<file path="src/rtl/ring_osc_freq_counter.sv">
// ring_osc_freq_counter
//   Measurement stage for a ring oscillator. The block enables the oscillator,
//   waits SETTLE_CYCLES clocks, and then counts rising edges of the
//   resynchronised tap over GATE_CYCLES clocks. The result is a frequency
//   code: f_osc ~= oCount * f_clk / GATE_CYCLES. The tap must be divided
//   upstream so that f_osc < f_clk/4.
//
//   Optional build macro RING_FREQ_CONTINUOUS_EN:
//     When this macro is defined and iStart is high in the final gate cycle,
//     the block starts the next gate window immediately. It does not settle
//     again, and oEnable and oBusy stay high.
//
// Ports:
//   iClk       in   system clock, rising edge
//   iReset_n   in   asynchronous active-low reset (released through 2-FF sync)
//   iStart     in   start request (sampled in IDLE, or at the last gate
//                   cycle in continuous mode)
//   iRingOsc   in   oscillator tap, asynchronous to iClk
//   oEnable    out  ring oscillator enable
//   oCount     out  last measured edge count, held until the next result
//   oValid     out  one-cycle pulse when oCount/oOverflow update
//   oBusy      out  high from an accepted start until the result cycle
//   oOverflow  out  last measurement saturated

module ring_osc_freq_counter #(
    parameter int GATE_CYCLES   = 1000,
    parameter int SETTLE_CYCLES = 8,
    parameter int CNT_W         = 16
) (
    input  logic             iClk,
    input  logic             iReset_n,
    input  logic             iStart,
    input  logic             iRingOsc,
    output logic             oEnable,
    output logic [CNT_W-1:0] oCount,
    output logic             oValid,
    output logic             oBusy,
    output logic             oOverflow
);

    localparam int TMR_MAX = (SETTLE_CYCLES > GATE_CYCLES) ? SETTLE_CYCLES : GATE_CYCLES;
    localparam int TMR_W   = (TMR_MAX > 1) ? $clog2(TMR_MAX) : 1;
    localparam logic [TMR_W-1:0] SETTLE_LAST = TMR_W'(SETTLE_CYCLES - 1);
    localparam logic [TMR_W-1:0] GATE_LAST   = TMR_W'(GATE_CYCLES - 1);

    typedef enum logic [1:0] {IDLE, SETTLE, MEASURE} state_e;

    // Reset is asserted asynchronously and released synchronously.
    logic rst_meta_q, rst_sync_q;

    always_ff @(posedge iClk or negedge iReset_n) begin
        if (!iReset_n) begin
            rst_meta_q <= 1'b0;
            rst_sync_q <= 1'b0;
        end else begin
            rst_meta_q <= 1'b1;
            rst_sync_q <= rst_meta_q;
        end
    end

    // Tap resynchroniser. s3 is one stage behind s2, so s2 & ~s3 marks a
    // rising edge of the tap. The chain runs in every state, and the settle
    // window flushes any stale history before counting starts.
    logic s1_q, s2_q, s3_q;
    logic tap_edge;

    always_ff @(posedge iClk or negedge rst_sync_q) begin
        if (!rst_sync_q) begin
            s1_q <= 1'b0;
            s2_q <= 1'b0;
            s3_q <= 1'b0;
        end else begin
            s1_q <= iRingOsc;
            s2_q <= s1_q;
            s3_q <= s2_q;
        end
    end

    assign tap_edge = s2_q & ~s3_q;

    state_e             state_q, state_d;
    logic [TMR_W-1:0]   timer_q, timer_d;
    logic [CNT_W-1:0]   cnt_q, cnt_d;
    logic               flag_q, flag_d;
    logic               enable_q, enable_d;
    logic               busy_q, busy_d;
    logic               valid_q, valid_d;
    logic [CNT_W-1:0]   count_q, count_d;
    logic               ovf_q, ovf_d;

    // The edge counter and flag values after counting this cycle's edge.
    // The result path uses these values so that an edge in the last gate
    // cycle is counted.
    logic [CNT_W-1:0]   cnt_inc;
    logic               flag_inc;

    always_comb begin
        cnt_inc  = cnt_q;
        flag_inc = flag_q;
        if (tap_edge) begin
            if (&cnt_q) flag_inc = 1'b1;
            else        cnt_inc  = cnt_q + 1'b1;
        end
    end

    always_comb begin
        state_d  = state_q;
        timer_d  = timer_q;
        cnt_d    = cnt_q;
        flag_d   = flag_q;
        enable_d = enable_q;
        busy_d   = busy_q;
        valid_d  = 1'b0;
        count_d  = count_q;
        ovf_d    = ovf_q;
        case (state_q)
            IDLE: begin
                if (iStart) begin
                    state_d  = SETTLE;
                    timer_d  = '0;
                    cnt_d    = '0;
                    flag_d   = 1'b0;
                    enable_d = 1'b1;
                    busy_d   = 1'b1;
                end
            end
            SETTLE: begin
                if (timer_q == SETTLE_LAST) begin
                    state_d = MEASURE;
                    timer_d = '0;
                end else begin
                    timer_d = timer_q + 1'b1;
                end
            end
            MEASURE: begin
                cnt_d   = cnt_inc;
                flag_d  = flag_inc;
                timer_d = timer_q + 1'b1;
                if (timer_q == GATE_LAST) begin
                    valid_d = 1'b1;
                    count_d = cnt_inc;
                    ovf_d   = flag_inc;
                    timer_d = '0;
`ifdef RING_FREQ_CONTINUOUS_EN
                    if (iStart) begin
                        // Next window starts immediately. The oscillator is
                        // already running, so no settle is needed.
                        cnt_d  = '0;
                        flag_d = 1'b0;
                    end else begin
                        state_d  = IDLE;
                        enable_d = 1'b0;
                        busy_d   = 1'b0;
                    end
`else
                    state_d  = IDLE;
                    enable_d = 1'b0;
                    busy_d   = 1'b0;
`endif
                end
            end
            default: begin
                state_d  = IDLE;
                enable_d = 1'b0;
                busy_d   = 1'b0;
            end
        endcase
    end

    always_ff @(posedge iClk or negedge rst_sync_q) begin
        if (!rst_sync_q) begin
            state_q  <= IDLE;
            timer_q  <= '0;
            cnt_q    <= '0;
            flag_q   <= 1'b0;
            enable_q <= 1'b0;
            busy_q   <= 1'b0;
            valid_q  <= 1'b0;
            count_q  <= '0;
            ovf_q    <= 1'b0;
        end else begin
            state_q  <= state_d;
            timer_q  <= timer_d;
            cnt_q    <= cnt_d;
            flag_q   <= flag_d;
            enable_q <= enable_d;
            busy_q   <= busy_d;
            valid_q  <= valid_d;
            count_q  <= count_d;
            ovf_q    <= ovf_d;
        end
    end

    assign oEnable   = enable_q;
    assign oCount    = count_q;
    assign oValid    = valid_q;
    assign oBusy     = busy_q;
    assign oOverflow = ovf_q;

endmodule

</file>
<file path="config.mk">
export PLATFORM = ihp-sg13g2
export DESIGN_NAME = ring_osc_freq_counter
export DESIGN_NICKNAME = d
export VERILOG_FILES = /design/src/rtl/ring_osc_freq_counter.sv
export SDC_FILE = /design/constraint.sdc
export NUM_CORES = 1
export LEC_CHECK = 0
export BUFFER_PORTS_ARGS = -buffer_cell sg13g2_buf_2
export CORE_ASPECT_RATIO = 0.7
export CORE_MARGIN = 20
export CORE_UTILIZATION = 59
export CTS_CLUSTER_DIAMETER = 50
export DETAILED_ROUTE_END_ITERATION = 8
export HOLD_SLACK_MARGIN = 0.05
export PLACE_DENSITY = 0.87
export SKIP_CTS_REPAIR_TIMING = 1
export SLEW_MARGIN = 20
export SYNTH_ARGS = -nofsm -noshare
export SYNTH_HDL_FRONTEND = slang
export SYNTH_SLANG_ARGS = --single-unit
</file>
<file path="constraint.sdc">
create_clock -name iClk -period 1.7 [get_ports iClk]
set_input_delay 0.34 -clock iClk [delete_from_list [all_inputs] [get_ports iClk]]
set_output_delay 0.34 -clock iClk [all_outputs]
set_load 0.02 [all_outputs]
</file>
Word-level counts from Yosys, hierarchy flattened
Cells that the tools add are included.
- output and inout port bits: 20
- input port bits: 4
- logic and storage cells: 55
- register bits: 53
- bitwise operators: 3
- equality and inequality tests: 7
- reduce and logical (&&, ||, !) cells: 9
- mux-type cells: 21
- add/sub/neg operators: 2
- operator list (cell ; count):
    16-bit two-way mux ; 3
    16-bit case mux with 2 select lines ; 1
    10-bit two-way mux ; 3
    10-bit case mux with 3 select lines ; 1
    16-bit by 1-bit adder with 16-bit output (second input constant) ; 1
    16-bit AND reduction ; 1
    10-bit by 1-bit adder with 10-bit output (second input constant) ; 1
    10-bit == test (second input constant) ; 1
    10-bit by 3-bit == test with 1-bit output (second input constant) ; 1
    1-bit two-way mux ; 7
    2-bit two-way mux ; 3
    2-bit != test (second input constant) ; 3
    2-bit case mux with 3 select lines ; 1
    2-bit AND reduction ; 3
    3-bit AND reduction ; 2
    1-bit case mux with 3 select lines ; 1
    3-bit nonzero test ; 1
    2-bit by 1-bit == test with 1-bit output (second input constant) ; 1
    2-bit == test (second input constant) ; 1
    2-bit zero test ; 1
    1-bit inverter ; 2
    1-bit case mux with 2 select lines ; 1
    2-bit nonzero test ; 1
    1-bit AND ; 1

Longest topological paths before layout
Gate-level depths: netlist (run 1).
- depth in word-level cells: 4
- mapped depth: 7
- gate-level depth less buffers: 6

Least setup slack after synthesis (run 1)
OpenSTA, ideal clock, no wires.
- path kind: flip-flop to flip-flop
- from: register cnt_q[4]
- to: register count_q[12], in the netlist oCount[12]
- setup time: 122 ps
- arrival time: 1265 ps
- slack: 313 ps
- stages on the path, launching flop included: 6
- data required time: 1578 ps
- cell sequence: dfrbpq_1 -> nand4_1 -> nor4_2 -> nand3_1 -> mux2_1 -> mux2_1
- cells in the longest elaborated chain, start to end: 3
- ends and longest elaborated chain (item ; RTL line ; source):
    start, declared ; 83 ; logic [CNT_W-1:0] cnt_q, cnt_d;
    start signal, assigned ; 184 ; cnt_q <= cnt_d;
    16-bit by 1-bit adder with 16-bit output / 16-bit AND reduction (equally long branches) ; 102, 101 ;
    16-bit two-way mux * ; 101 ; if (&cnt_q) flag_inc = 1'b1;
    16-bit two-way mux * ; 100 ; if (tap_edge) begin
    end signal, assigned ; 189 ; count_q <= count_d;
    end, declared ; 88 ; logic [CNT_W-1:0] count_q, count_d;
Every way passes the cells marked *; elsewhere a longest branch is shown, timed or not.
A chain may end at the register's enable or synchronous reset.

Worst setup path in the final report (run 1)
- from: register timer_q[0]
- to: register count_q[1], in the netlist oCount[1]
- cells in the longest elaborated chain, start to end: 2
- ends and longest elaborated chain (item ; RTL line ; source):
    start, declared ; 82 ; logic [TMR_W-1:0] timer_q, timer_d;
    start signal, assigned ; 183 ; timer_q <= timer_d;
    10-bit == test ; 139 ; if (timer_q == GATE_LAST) begin
    2-bit AND reduction (no source line) ; - ;
No other way between the ends.

==> results of run 1 <==
-- per-layer routing --
metal	track usage, %	vias to the layer above	part of all wire, %
Metal1	-	1188	-
Metal2	16.9	1087	48
Metal3	11.9	93	46
Metal4	0	2	5.2
Metal5	0	-	0.28
-- report_power, final --
part           switching [mW]  internal, mW  total (mW)
combinational           0.243         0.150       0.393
sequential             0.0862          1.81        1.90
clock                   0.251         0.200       0.451
-- Yosys cell counts, types with 2 or more instances --
master / number / area [um^2]
sg13g2_a22oi_1: 11 / 119
sg13g2_mux2_1: 4 / 72.6
sg13g2_nand2_1: 23 / 167
sg13g2_nand2b_1: 3 / 27.2
sg13g2_xor2_1: 5 / 72.6
sg13g2_nand3_1: 12 / 109
sg13g2_nor2_1: 29 / 210
sg13g2_nor2b_1: 3 / 27.2
sg13g2_nand3b_1: 2 / 25.4
sg13g2_o21ai_1: 37 / 336
sg13g2_and2_1: 4 / 36.3
sg13g2_nor3_1: 11 / 99.8
sg13g2_or2_1: 5 / 45.4
sg13g2_a221oi_1: 2 / 29.0
sg13g2_a21oi_1: 27 / 245
sg13g2_and3_1: 3 / 38.1
sg13g2_dfrbpq_1: 53 / 2600
sg13g2_inv_1: 26 / 142
sg13g2_xnor2_1: 9 / 131
sg13g2_nand4_1: 4 / 43.5
sg13g2_nor4_1: 7 / 76.2
sg13g2_buf_1: 10 / 72.6
sg13g2_and4_1: 2 / 29.0
sg13g2_a21o_1: 3 / 38.1
-- path summary, 6_finish.rpt --
path | from | to | cells past startpoint
max | timer_q[0]$_DFFE_PN0P_ | oCount[1]$_DFFE_PN0P_ | 5
min | iRingOsc | s1_q$_DFF_PN0_ | 1
max reg2reg | timer_q[0]$_DFFE_PN0P_ | oCount[1]$_DFFE_PN0P_ | 5
min reg2reg | rst_meta_q$_DFF_PN0_ | rst_sync_q$_DFF_PN0_ | 0
max in group asynchronous | rst_sync_q$_DFF_PN0_ | timer_q[7]$_DFFE_PN0P_ | 2
min in group asynchronous | iReset_n | rst_meta_q$_DFF_PN0_ | 1
-- registers in the layout, indices dropped and copies added, names as in the netlist, 2 cells and up --
register / count
oCount: 16
cnt_q: 16
timer_q: 10
state_q: 2
-- critical path, cell delays in order, from the launching register on --
cell             delay, ns
sg13g2_dfrbpq_1       0.24
sg13g2_nand3_1        0.24
sg13g2_nor4_1         0.26
sg13g2_nand2_1        0.19
sg13g2_inv_1          0.19
sg13g2_mux2_1         0.20
-- per-stage QoR --
| step | setup slack, ns | hold slack (ns) | cells | util (%) | total power [mW] |
|---|---|---|---|---|---|
| finish | 0.267 | 0.194 | 353 | 68.7 | 2.75 |
| global route | 0.135 | 0.170 | 353 | 68.7 | 2.86 |
| CTS | 0.299 | 0.190 | 353 | 68.7 | 2.75 |
| detailed placement | 0.309 | 0.184 | 341 | 66.8 | 2.31 |
| global placement | 0.353 | 0.184 | 341 | 66.8 | 2.29 |
| floorplan | 0.313 | 0.184 | 303 | - | 2.18 |
-- final cells by class --
type / count / area [um^2] / share of cell area, %
Tie cell: 1 / 7.26 / 0.136
Sequential cell: 53 / 2600 / 48.5
Timing Repair Buffer: 50 / 406 / 7.60
Clock inverter: 3 / 16.3 / 0.305
Inverter: 26 / 142 / 2.65
Clock buffer: 9 / 131 / 2.44
Multi-Input combinational cell: 211 / 2050 / 38.3
-- logic make-up (layout without fill, tap and decap cells) --
kind of cell    count (synthesis)  in the layout  synth area share, %
xor+xnor                       14             14                 4.15
other cells                     1              1                0.148
simple gates                  113            113                 20.6
flops                          53             53                 53.1
compound gates                 80             80                 15.7
buf+inv                        38             88                 4.86
mux                             4              4                 1.48
==> out/qor.log, run 1 <==
INFO  sta            slew_viol_final=0
INFO  clock_network  clkSlewWorstSetupHoldPaths=0.05ns
INFO  final_layout   area.growth.synth_to_final=9.35%
INFO  clock_network  cts.sinks=53
INFO  setup_path     timing.critical_path.required=1.82ns
INFO  floorplan      die-height=116um
INFO  sta            setup_skew_after_layout=0.00282ns
INFO  detailed_routing dr.first_iter.drc_count=144
INFO  global_route   grt_max_degree=9
INFO  floorplan      ioPinCount=24
INFO  final_layout   final_cell_mix=53 x sg13g2_dfrbpq_1, 37 x sg13g2_o21ai_1, 29 x sg13g2_inv_1, 29 x sg13g2_nor2_1, 27 x sg13g2_a21oi_1
INFO  global_route   grt_first_pass_wirelength=14100um
INFO  sta            final-hold-violation-count=0
INFO  clock_network  cts_tree=done
INFO  floorplan      nWellTaps=0
INFO  synthesis      cell_count_after_synthesis=303
INFO  detailed_routing post_drt_via_cell_ratio=6.71
INFO  floorplan      dieArea=17300um^2
INFO  floorplan      placement_rows=19
INFO  final_layout   n_antenna_cell=0
INFO  clock_network  cts-buffers-inserted=9
INFO  status         status=finished clean
INFO  final_layout   drive_above_1_share=10.5%
INFO  clock_network  htree_num_levels=3
INFO  pwr            vdd.ir_drop.worst=12800uV
INFO  detailed_routing drtAntennaViolNets=0
INFO  sta            rsz0062_at_grt=false
INFO  global_route   number_of_global_route_vias_before_repair=2340
INFO  global_route   antenna_found_initial=0
INFO  setup_path     startpoint_type=flop
INFO  pwr            power.static_leakage=177nW
INFO  sta            fmax=0.698GHz
INFO  detailed_routing drt_first_pass_iters=4
INFO  final_layout   most_common_library_cell_in_the_layout_ignoring_fill_and_taps=sg13g2_dfrbpq_1
INFO  floorplan      core_area=7790um^2
INFO  pwr            power_density=513nW/um^2
INFO  sta            final.min_clock_period=1.43ns
INFO  detailed_routing finalWirelength=8670um
INFO  detailed_routing drt_drc_violations_left=0
INFO  setup_path     worst-path-max-fanout=6
INFO  detailed_routing routedLengthmetal2=4170um
INFO  detailed_routing dr_wl_metal4=454um
INFO  final_layout   n_fill_cell=379
INFO  clock_network  cts_root_buffer=sg13g2_buf_4
INFO  global_route   overflow=0
INFO  final_layout   finish.net_count=356
INFO  setup_path     setup_slack_of_the_worst_register_to_register_path=0.27ns
INFO  sta            pins_over_their_fanout_limit=0
INFO  clock_network  insertion_delay=0.23ns
INFO  setup_path     path_class=reg -> reg
INFO  synthesis      synth.yosys.seq_area_share=53.1%
INFO  synthesis      netlist_area=4890um^2
INFO  floorplan      initial_core_util=62.8%
INFO  placement      place_area=5200um^2
INFO  sta            worst_slew_pin_tran=0.425ns
INFO  setup_path     critical_path_arrival=1.55ns
INFO  run            cap_violations=0
INFO  placement      half_perimeter_wire_length_after_placement=6640um
INFO  synthesis      synth_nets=307
INFO  clock_network  cts_max_path_buffers=2
INFO  detailed_routing route.metal3.wl=4020um
INFO  final_layout   finalInstanceArea=5350um^2
INFO  synthesis      yosys_register_bits=53
INFO  global_route   grt_use_total=7.09%
INFO  sta            layout_worst_path_cycle_share=84.3%
INFO  placement      finalWeightedCongestion=0.470
INFO  synthesis      yosys.cell_types.count=32
INFO  min_path       holdCritPathClass=in -> reg
INFO  placement      port-buffer-count=23
INFO  sta            relative_slew_margins=83.0%
INFO  synthesis      yosysWarningCount=1
INFO  synthesis      synth_area_per_cell=16.1um^2
INFO  setup_path     timing.critical_path.to_type=flop
INFO  sta            final.setup.tns=0ns
INFO  synthesis      postSynth.topFlopCell=sg13g2_dfrbpq_1
INFO  detailed_routing avgRoutedWirePerCell=24.6um
INFO  sta            setup_violations=0
INFO  floorplan      die-width=149um
INFO  detailed_routing route.vias.total=2370
No activity file was read; power rests on OpenSTA's default activity.
==> inputs of run 2 (changes only) <==
- CORE_UTILIZATION: 59 -> 53
- PLACE_DENSITY: 0.87 -> 0.82
- clock period: 1.7 -> 1.3 ns (I/O delays scaled with it)
==> run 2 against run 1 <==
  * Wire length increased by 3.5%
  * First-iteration DRC count down 23%
  * Fmax grew 14%
  * Non-clock buffer count grew 23
  * Global-route usage is 0.15 points lower
  * Highest routed layer unchanged
  * Critical path type unchanged
  * Largest power group unchanged
  * Largest cell class unchanged
==> out/qor.log, run 2 (synthesis results as in run 1) <==
INFO  clock_network  htree_num_levels=3 [unchanged]
INFO  sta            setup_violations=0 [unchanged]
INFO  detailed_routing routedLengthmetal2=4460um [was 4170 um]
INFO  global_route   antenna_found_initial=0 [unchanged]
INFO  floorplan      core_area=8640um^2 [was 7790 um^2]
INFO  pwr            power.static_leakage=213nW [was 177 nW]
INFO  clock_network  cts.sinks=53 [unchanged]
INFO  detailed_routing dr.first_iter.drc_count=111 [was 144]
INFO  placement      port-buffer-count=23 [unchanged]
INFO  min_path       holdCritPathClass=in -> reg [unchanged]
INFO  sta            setup_skew_after_layout=0.00782ns [was 0.00282 ns]
INFO  sta            rsz0062_at_grt=true [was false]
INFO  floorplan      dieArea=18600um^2 [was 17300 um^2]
INFO  global_route   overflow=0 [unchanged]
INFO  floorplan      nWellTaps=0 [unchanged]
INFO  setup_path     timing.critical_path.to_type=flop [unchanged]
INFO  sta            slew_viol_final=0 [unchanged]
INFO  detailed_routing dr_wl_metal4=320um [was 454 um]
INFO  pwr            clkPwrFrac=17.6% [was 16.4%]
INFO  pwr            cell_internal_pwr=2.89mW [was 2.17 mW]
INFO  placement      half_perimeter_wire_length_after_placement=6810um [was 6640 um]
INFO  floorplan      placement_rows=20 [was 19]
INFO  floorplan      ioPinCount=24 [unchanged]
INFO  run            cap_violations=0 [unchanged]
INFO  status         status=finished clean [unchanged]
INFO  placement      detailedPlace.worstSlack=-0.0243ns [was 0.309 ns]
INFO  sta            final.min_clock_period=1.26ns [was 1.43 ns]
INFO  global_route   grt_first_pass_wirelength=14700um [was 14100 um]
INFO  sta            fmax=0.794GHz [was 0.698 GHz]
INFO  sta            final-hold-violation-count=0 [unchanged]
INFO  final_layout   n_antenna_cell=0 [unchanged]
INFO  global_route   grt_use_total=6.94% [was 7.09%]
INFO  pwr            power_density=650nW/um^2 [was 513 nW/um^2]
INFO  setup_path     timing.critical_path.required=1.42ns [was 1.82 ns]
INFO  floorplan      die-width=155um [was 149 um]
INFO  pwr            vdd.ir_drop.worst=6050uV [was 12800 uV]
INFO  clock_network  cts_max_path_buffers=2 [unchanged]
INFO  clock_network  cts_root_buffer=sg13g2_buf_4 [unchanged]
INFO  setup_path     startpoint_type=flop [unchanged]
INFO  clock_network  cts_tree=done [unchanged]
INFO  detailed_routing drt_first_pass_iters=4 [unchanged]
INFO  pwr            total_switching_power=0.801mW [was 0.580 mW]
INFO  detailed_routing drt_drc_violations_left=0 [unchanged]
INFO  final_layout   area.growth.synth_to_final=16.2% [was 9.35%]
INFO  sta            hold_slack=0.110ns [was 0.194 ns]
INFO  detailed_routing post_drt_via_cell_ratio=6.38 [was 6.71]
INFO  global_route   grt_max_degree=9 [unchanged]
INFO  setup_path     critical_path_arrival=1.38ns [was 1.55 ns]
INFO  pwr            sw_frac_of_total=21.7% [was 21.1%]
INFO  setup_path     path_class=reg -> reg [unchanged]
INFO  detailed_routing avgRoutedWirePerCell=23.6um [was 24.6 um]
INFO  clock_network  clkSlewWorstSetupHoldPaths=0.05ns [about the same]
INFO  floorplan      die-height=120um [was 116 um]
INFO  clock_network  insertion_delay=0.24ns [was 0.23 ns]
INFO  sta            relative_slew_margins=85.9% [was 83.0%]
INFO  global_route   number_of_global_route_vias_before_repair=2439 [was 2340]
INFO  pwr            power_frac_comb=15.7% [was 14.3%]
INFO  detailed_routing finalWirelength=8970um [was 8670 um]
INFO  pwr            p_seq_share=66.8% [was 69.2%]
INFO  final_layout   most_common_library_cell_in_the_layout_ignoring_fill_and_taps=sg13g2_dfrbpq_1 [unchanged]
INFO  setup_path     setup_slack_of_the_worst_register_to_register_path=0.04ns [was 0.27 ns]
INFO  sta            pins_over_their_fanout_limit=0 [unchanged]
INFO  final_layout   final_cell_mix=50 x sg13g2_dfrbpq_1, 42 x sg13g2_buf_1, 37 x sg13g2_o21ai_1, 30 x sg13g2_buf_2, 28 x sg13g2_inv_1 [was 53 x sg13g2_dfrbpq_1, 37 x sg13g2_o21ai_1, 29 x sg13g2_inv_1, 29 x sg13g2_nor2_1, 27 x sg13g2_a21oi_1]
INFO  clock_network  cts-buffers-inserted=9 [unchanged]
INFO  floorplan      initial_core_util=56.6% [was 62.8%]
INFO  final_layout   drive_above_1_share=16.6% [was 10.5%]
INFO  setup_path     worst-path-max-fanout=6 [unchanged]
INFO  final_layout   finish.net_count=379 [was 356]
INFO  detailed_routing drtAntennaViolNets=0 [unchanged]
INFO  placement      finalWeightedCongestion=0.484 [was 0.470]
INFO  sta            finalWorstSetupSlack=0.0402ns [was 0.267 ns]
INFO  sta            worst_slew_pin_tran=0.352ns [was 0.425 ns]
INFO  detailed_routing route.vias.total=2425 [was 2370]
INFO  detailed_routing route.metal3.wl=4140um [was 4020 um]
INFO  sta            layout_worst_path_cycle_share=96.9% [was 84.3%]
## run 2: power groups by stage
stage / clock network, mW / logic [mW] / registers, mW
after global placement: 0 / 0.533 / 2.49
final: 0.649 / 0.579 / 2.47
after global routing: 0.730 / 0.648 / 2.48
after detailed placement: 0 / 0.551 / 2.50
after floorplan: 0 / 0.360 / 2.50
after CTS: 0.671 / 0.555 / 2.46
## run 2: layout make-up
cell class / instances / area, um^2
Multi-Input combinational cell: 211 / 2120
Sequential cell: 53 / 2600
Tie cell: 1 / 7.26
Clock inverter: 3 / 16.3
Clock buffer: 13 / 160
Timing Repair Buffer: 73 / 639
Inverter: 26 / 143
Fill cell: 437 / 2950
## run 2: worst paths after layout
| kind | cells after the start | end | start |
|---|---|---|---|
| min in group asynchronous | 1 | rst_meta_q$_DFF_PN0_ | iReset_n |
| setup / recovery | 7 | oCount[12]$_DFFE_PN0P_ | cnt_q[3]$_DFFE_PN0P_ |
| hold / removal | 1 | s1_q$_DFF_PN0_ | iRingOsc |
| setup reg to reg | 7 | oCount[12]$_DFFE_PN0P_ | cnt_q[3]$_DFFE_PN0P_ |
| hold reg to reg | 0 | s2_q$_DFF_PN0_ | s1_q$_DFF_PN0_ |
| max in group asynchronous | 2 | timer_q[5]$_DFFE_PN0P_ | rst_sync_q$_DFF_PN0_ |
## run 2: worst max-delay path, stage by stage (launching register included)
cell and delay [ns]:
sg13g2_dfrbpq_2 0.22, sg13g2_nand4_1 0.12, sg13g2_buf_2 0.13, sg13g2_nor4_2 0.15, sg13g2_buf_1 0.12, sg13g2_nand3_1 0.14, sg13g2_mux2_1 0.16, sg13g2_mux2_1 0.11
## run 2: layer usage
layer	vias to the layer above	share of wire (%)	GRT usage (%)
Metal1	1239	-	-
Metal2	1122	50	17.0
Metal4	4	3.6	0
Metal3	60	46	11.5
Metal5	-	0.56	0
## run 2: metrics by stage
step                      area (um^2)  std cells  setup TNS (ns)  power [mW]  utilization, %
final                            5690        380               0        3.70            65.8
after global routing             5690        380         -0.0769        3.86            65.8
after CTS                        5590        376         -0.0654        3.69            64.7
after detailed placement         5410        360         -0.0293        3.05            62.7
after global placement           5410        360               0        3.02            62.7
after floorplan                  4940        303          -0.100        2.86               -
==> inputs of run 3 (changes only) <==
- clock period: 1.3 -> 1.05 ns (I/O delays scaled with it)
==> run 3 against run 2 <==
  * The flow now finishes with violations (negative setup slack)
  * First-iteration DRC count up 34%
  * Global-route usage is 0.065 points lower
  * Clock power increased by 25%
  * Cell area rose by 9.8%
  * Flip-flop and latch count is the same
==> out/qor.log, run 3 (synthesis results as in run 1) <==
INFO  status         status=finished, violations left [was finished clean]
INFO  status         violated_checks=negative setup slack
INFO  clock_network  clkSlewWorstSetupHoldPaths=0.05ns [about the same]
INFO  final_layout   most_common_library_cell_in_the_layout_ignoring_fill_and_taps=sg13g2_buf_1 [was sg13g2_dfrbpq_1]
INFO  min_path       holdCritPathClass=in -> async [was in -> reg]
INFO  setup_path     critical_path_arrival=1.37ns [was 1.38 ns]
INFO  sta            fmax=0.797GHz [was 0.794 GHz]
INFO  final_layout   finalInstanceArea=6240um^2 [was 5690 um^2]
INFO  global_route   grt_use_total=6.87% [was 6.94%]
INFO  detailed_routing avgRoutedWirePerCell=22.1um [was 23.6 um]
INFO  floorplan      ioPinCount=24 [unchanged]
INFO  setup_path     worst-path-max-fanout=5 [was 6]
INFO  clock_network  cts_tree=done [unchanged]
INFO  sta            final.min_clock_period=1.25ns [was 1.26 ns]
INFO  global_route   top_usage_layer=Metal2 [unchanged]
INFO  final_layout   area.growth.synth_to_final=27.6% [was 16.2%]
INFO  pwr            power.static_leakage=185nW [was 213 nW]
INFO  run            cap_violations=0 [unchanged]
INFO  clock_network  cts_max_path_buffers=2 [unchanged]
INFO  global_route   globalRoutemetal3Util=11.1% [was 11.5%]
INFO  clock_network  cts_root_buffer=sg13g2_buf_4 [unchanged]
INFO  sta            finalWorstSetupSlack=-0.204ns [was 0.0402 ns]
INFO  detailed_routing drtAntennaViolNets=0 [unchanged]
INFO  final_layout   finish.net_count=430 [was 379]
INFO  pwr            power_density=758nW/um^2 [was 650 nW/um^2]
INFO  setup_path     cp.buffers_inverters=2 [unchanged]
INFO  clock_network  htree_num_levels=3 [unchanged]
INFO  global_route   number_of_global_route_vias_before_repair=2465 [was 2439]
INFO  setup_path     timing.critical_path.max_delay_family=simple AND/OR/NAND/NOR gates [unchanged]
INFO  sta            setup_skew_after_layout=0.0104ns [was 0.00782 ns]
INFO  placement      finalWeightedCongestion=0.484 [about the same]
INFO  setup_path     critPathLaunch=cnt_q[5]$_DFFE_PN0P_ [was cnt_q[3]$_DFFE_PN0P_]
INFO  sta            final-hold-violation-count=0 [unchanged]
INFO  sta            setup_violations=35 [was 0]
INFO  placement      port-buffer-count=23 [unchanged]
INFO  global_route   antenna_found_initial=0 [unchanged]
INFO  global_route   grt_first_pass_wirelength=14600um [was 14700 um]
INFO  sta            pins_over_their_fanout_limit=0 [unchanged]
INFO  floorplan      dieArea=18600um^2 [unchanged]
INFO  floorplan      initial_core_util=56.6% [unchanged]
INFO  global_route   gr-usage-metal2=17.2% [was 17.0%]
INFO  final_layout   n_antenna_cell=0 [unchanged]
INFO  final_layout   final_cell_mix=80 x sg13g2_buf_1, 48 x sg13g2_dfrbpq_1, 37 x sg13g2_o21ai_1, 37 x sg13g2_buf_2, 28 x sg13g2_inv_1 [was 50 x sg13g2_dfrbpq_1, 42 x sg13g2_buf_1, 37 x sg13g2_o21ai_1, 30 x sg13g2_buf_2, 28 x sg13g2_inv_1]
INFO  setup_path     path_class=reg -> reg [unchanged]
INFO  floorplan      core_area=8640um^2 [unchanged]
INFO  detailed_routing post_drt_via_cell_ratio=5.93 [was 6.38]
INFO  floorplan      die-width=155um [unchanged]
INFO  sta            rsz0062_at_grt=true [unchanged]
INFO  final_layout   drive_above_1_share=21.8% [was 16.6%]
INFO  placement      placed_cells=405 [was 360]
INFO  detailed_routing dr.first_iter.drc_count=149 [was 111]
INFO  clock_network  cts-buffers-inserted=9 [unchanged]
INFO  sta            final.setup.tns=-5.55ns [was 0 ns]
INFO  pwr            vdd.ir_drop.worst=14100uV [was 6050 uV]
INFO  floorplan      nWellTaps=0 [unchanged]
INFO  detailed_routing route.vias.total=2554 [was 2425]
INFO  global_route   metal4_usage=0% [unchanged]
INFO  global_route   overflow=0 [unchanged]
INFO  placement      detailedPlace.worstSlack=-0.185ns [was -0.0243 ns]
INFO  global_route   grt_max_degree=9 [unchanged]
INFO  final_layout   finalCoreUtilization=72.3% [was 65.8%]
INFO  sta            slew_viol_final=0 [unchanged]
INFO  sta            worst_slew_pin_tran=0.226ns [was 0.352 ns]
INFO  placement      place_area=5870um^2 [was 5410 um^2]
INFO  final_layout   finish.cell_count_without_fillers=431 [was 380]
INFO  setup_path     timing.critical_path.required=1.16ns [was 1.42 ns]
INFO  placement      half_perimeter_wire_length_after_placement=7110um [was 6810 um]
INFO  pwr            finalPower=4.73mW [was 3.70 mW]
INFO  floorplan      die-height=120um [unchanged]
INFO  setup_path     startpoint_type=flop [unchanged]
INFO  setup_path     cell_by_cell_listing_of_the_critical_path=nand4_1, buf_4, nor4_2, buf_1, nand3b_1, and2_1, o21ai_1 [was nand4_1, buf_2, nor4_2, buf_1, nand3_1, mux2_1, mux2_1]
INFO  sta            layout_worst_path_cycle_share=119% [was 96.9%]
INFO  sta            relative_slew_margins=91.0% [was 85.9%]
INFO  clock_network  insertion_delay=0.24ns [about the same]
INFO  setup_path     r2r_start=cnt_q[5]$_DFFE_PN0P_ [was cnt_q[3]$_DFFE_PN0P_]
INFO  sta            hold_slack=0.145ns [was 0.110 ns]
INFO  clock_network  cts.sinks=53 [unchanged]
INFO  detailed_routing drt_first_pass_iters=4 [unchanged]
INFO  detailed_routing finalWirelength=9520um [was 8970 um]
INFO  detailed_routing drt_drc_violations_left=0 [unchanged]
INFO  setup_path     critical_path.max_stage_delay=0.20ns [was 0.22 ns]
INFO  floorplan      placement_rows=20 [unchanged]
INFO  setup_path     timing.critical_path.to_type=flop [unchanged]
INFO  setup_path     crit_slowest_cell=sg13g2_nor4_2 [was sg13g2_dfrbpq_2]
-- run 3: worst paths after layout --
kind | to | slack, ns | depth (start not counted)
worst max register to register | cnt_q[11]$_DFFE_PN0P_ | -0.20 | 7
worst min register to register | rst_sync_q$_DFF_PN0_ | 0.20 | 0
min in group iClk | state_q[0]$_DFFE_PN0P_ | 0.18 | 3
worst max-delay path | cnt_q[11]$_DFFE_PN0P_ | -0.20 | 7
worst min-delay path | rst_meta_q$_DFF_PN0_ | 0.14 | 1
max in group asynchronous | timer_q[1]$_DFFE_PN0P_ | 0.37 | 1
-- run 3: area by class of cell --
class / instances / area, um^2
sequential: 53 / 2610
fill: 402 / 2400
multi-input combinational: 211 / 2210
timing repair buffer: 124 / 1090
clock buffer: 13 / 160
inverter: 26 / 147
clock inverter: 3 / 16.3
tie: 1 / 7.26
-- run 3: layer usage --
layer   part of all wire, %  up-vias  routed length, um
Metal5                    0        -                  0
Metal1                    -     1343                  -
Metal3                   46       76               4330
Metal4                  4.0        0                382
Metal2                   50     1135               4800
-- run 3: worst reg2reg max path, stage delays in order, from the launching register on --
cell	delay, ns
sg13g2_dfrbpq_2	0.19
sg13g2_nand4_1	0.15
sg13g2_buf_4	0.12
sg13g2_nor4_2	0.20
sg13g2_buf_1	0.18
sg13g2_nand3b_1	0.12
sg13g2_and2_1	0.10
sg13g2_o21ai_1	0.07
-- run 3: where the power goes --
part / internal, mW / total, mW / switching (mW)
clock: 0.367 / 0.812 / 0.444
combinational: 0.377 / 0.892 / 0.515
sequential: 2.94 / 3.03 / 0.0901
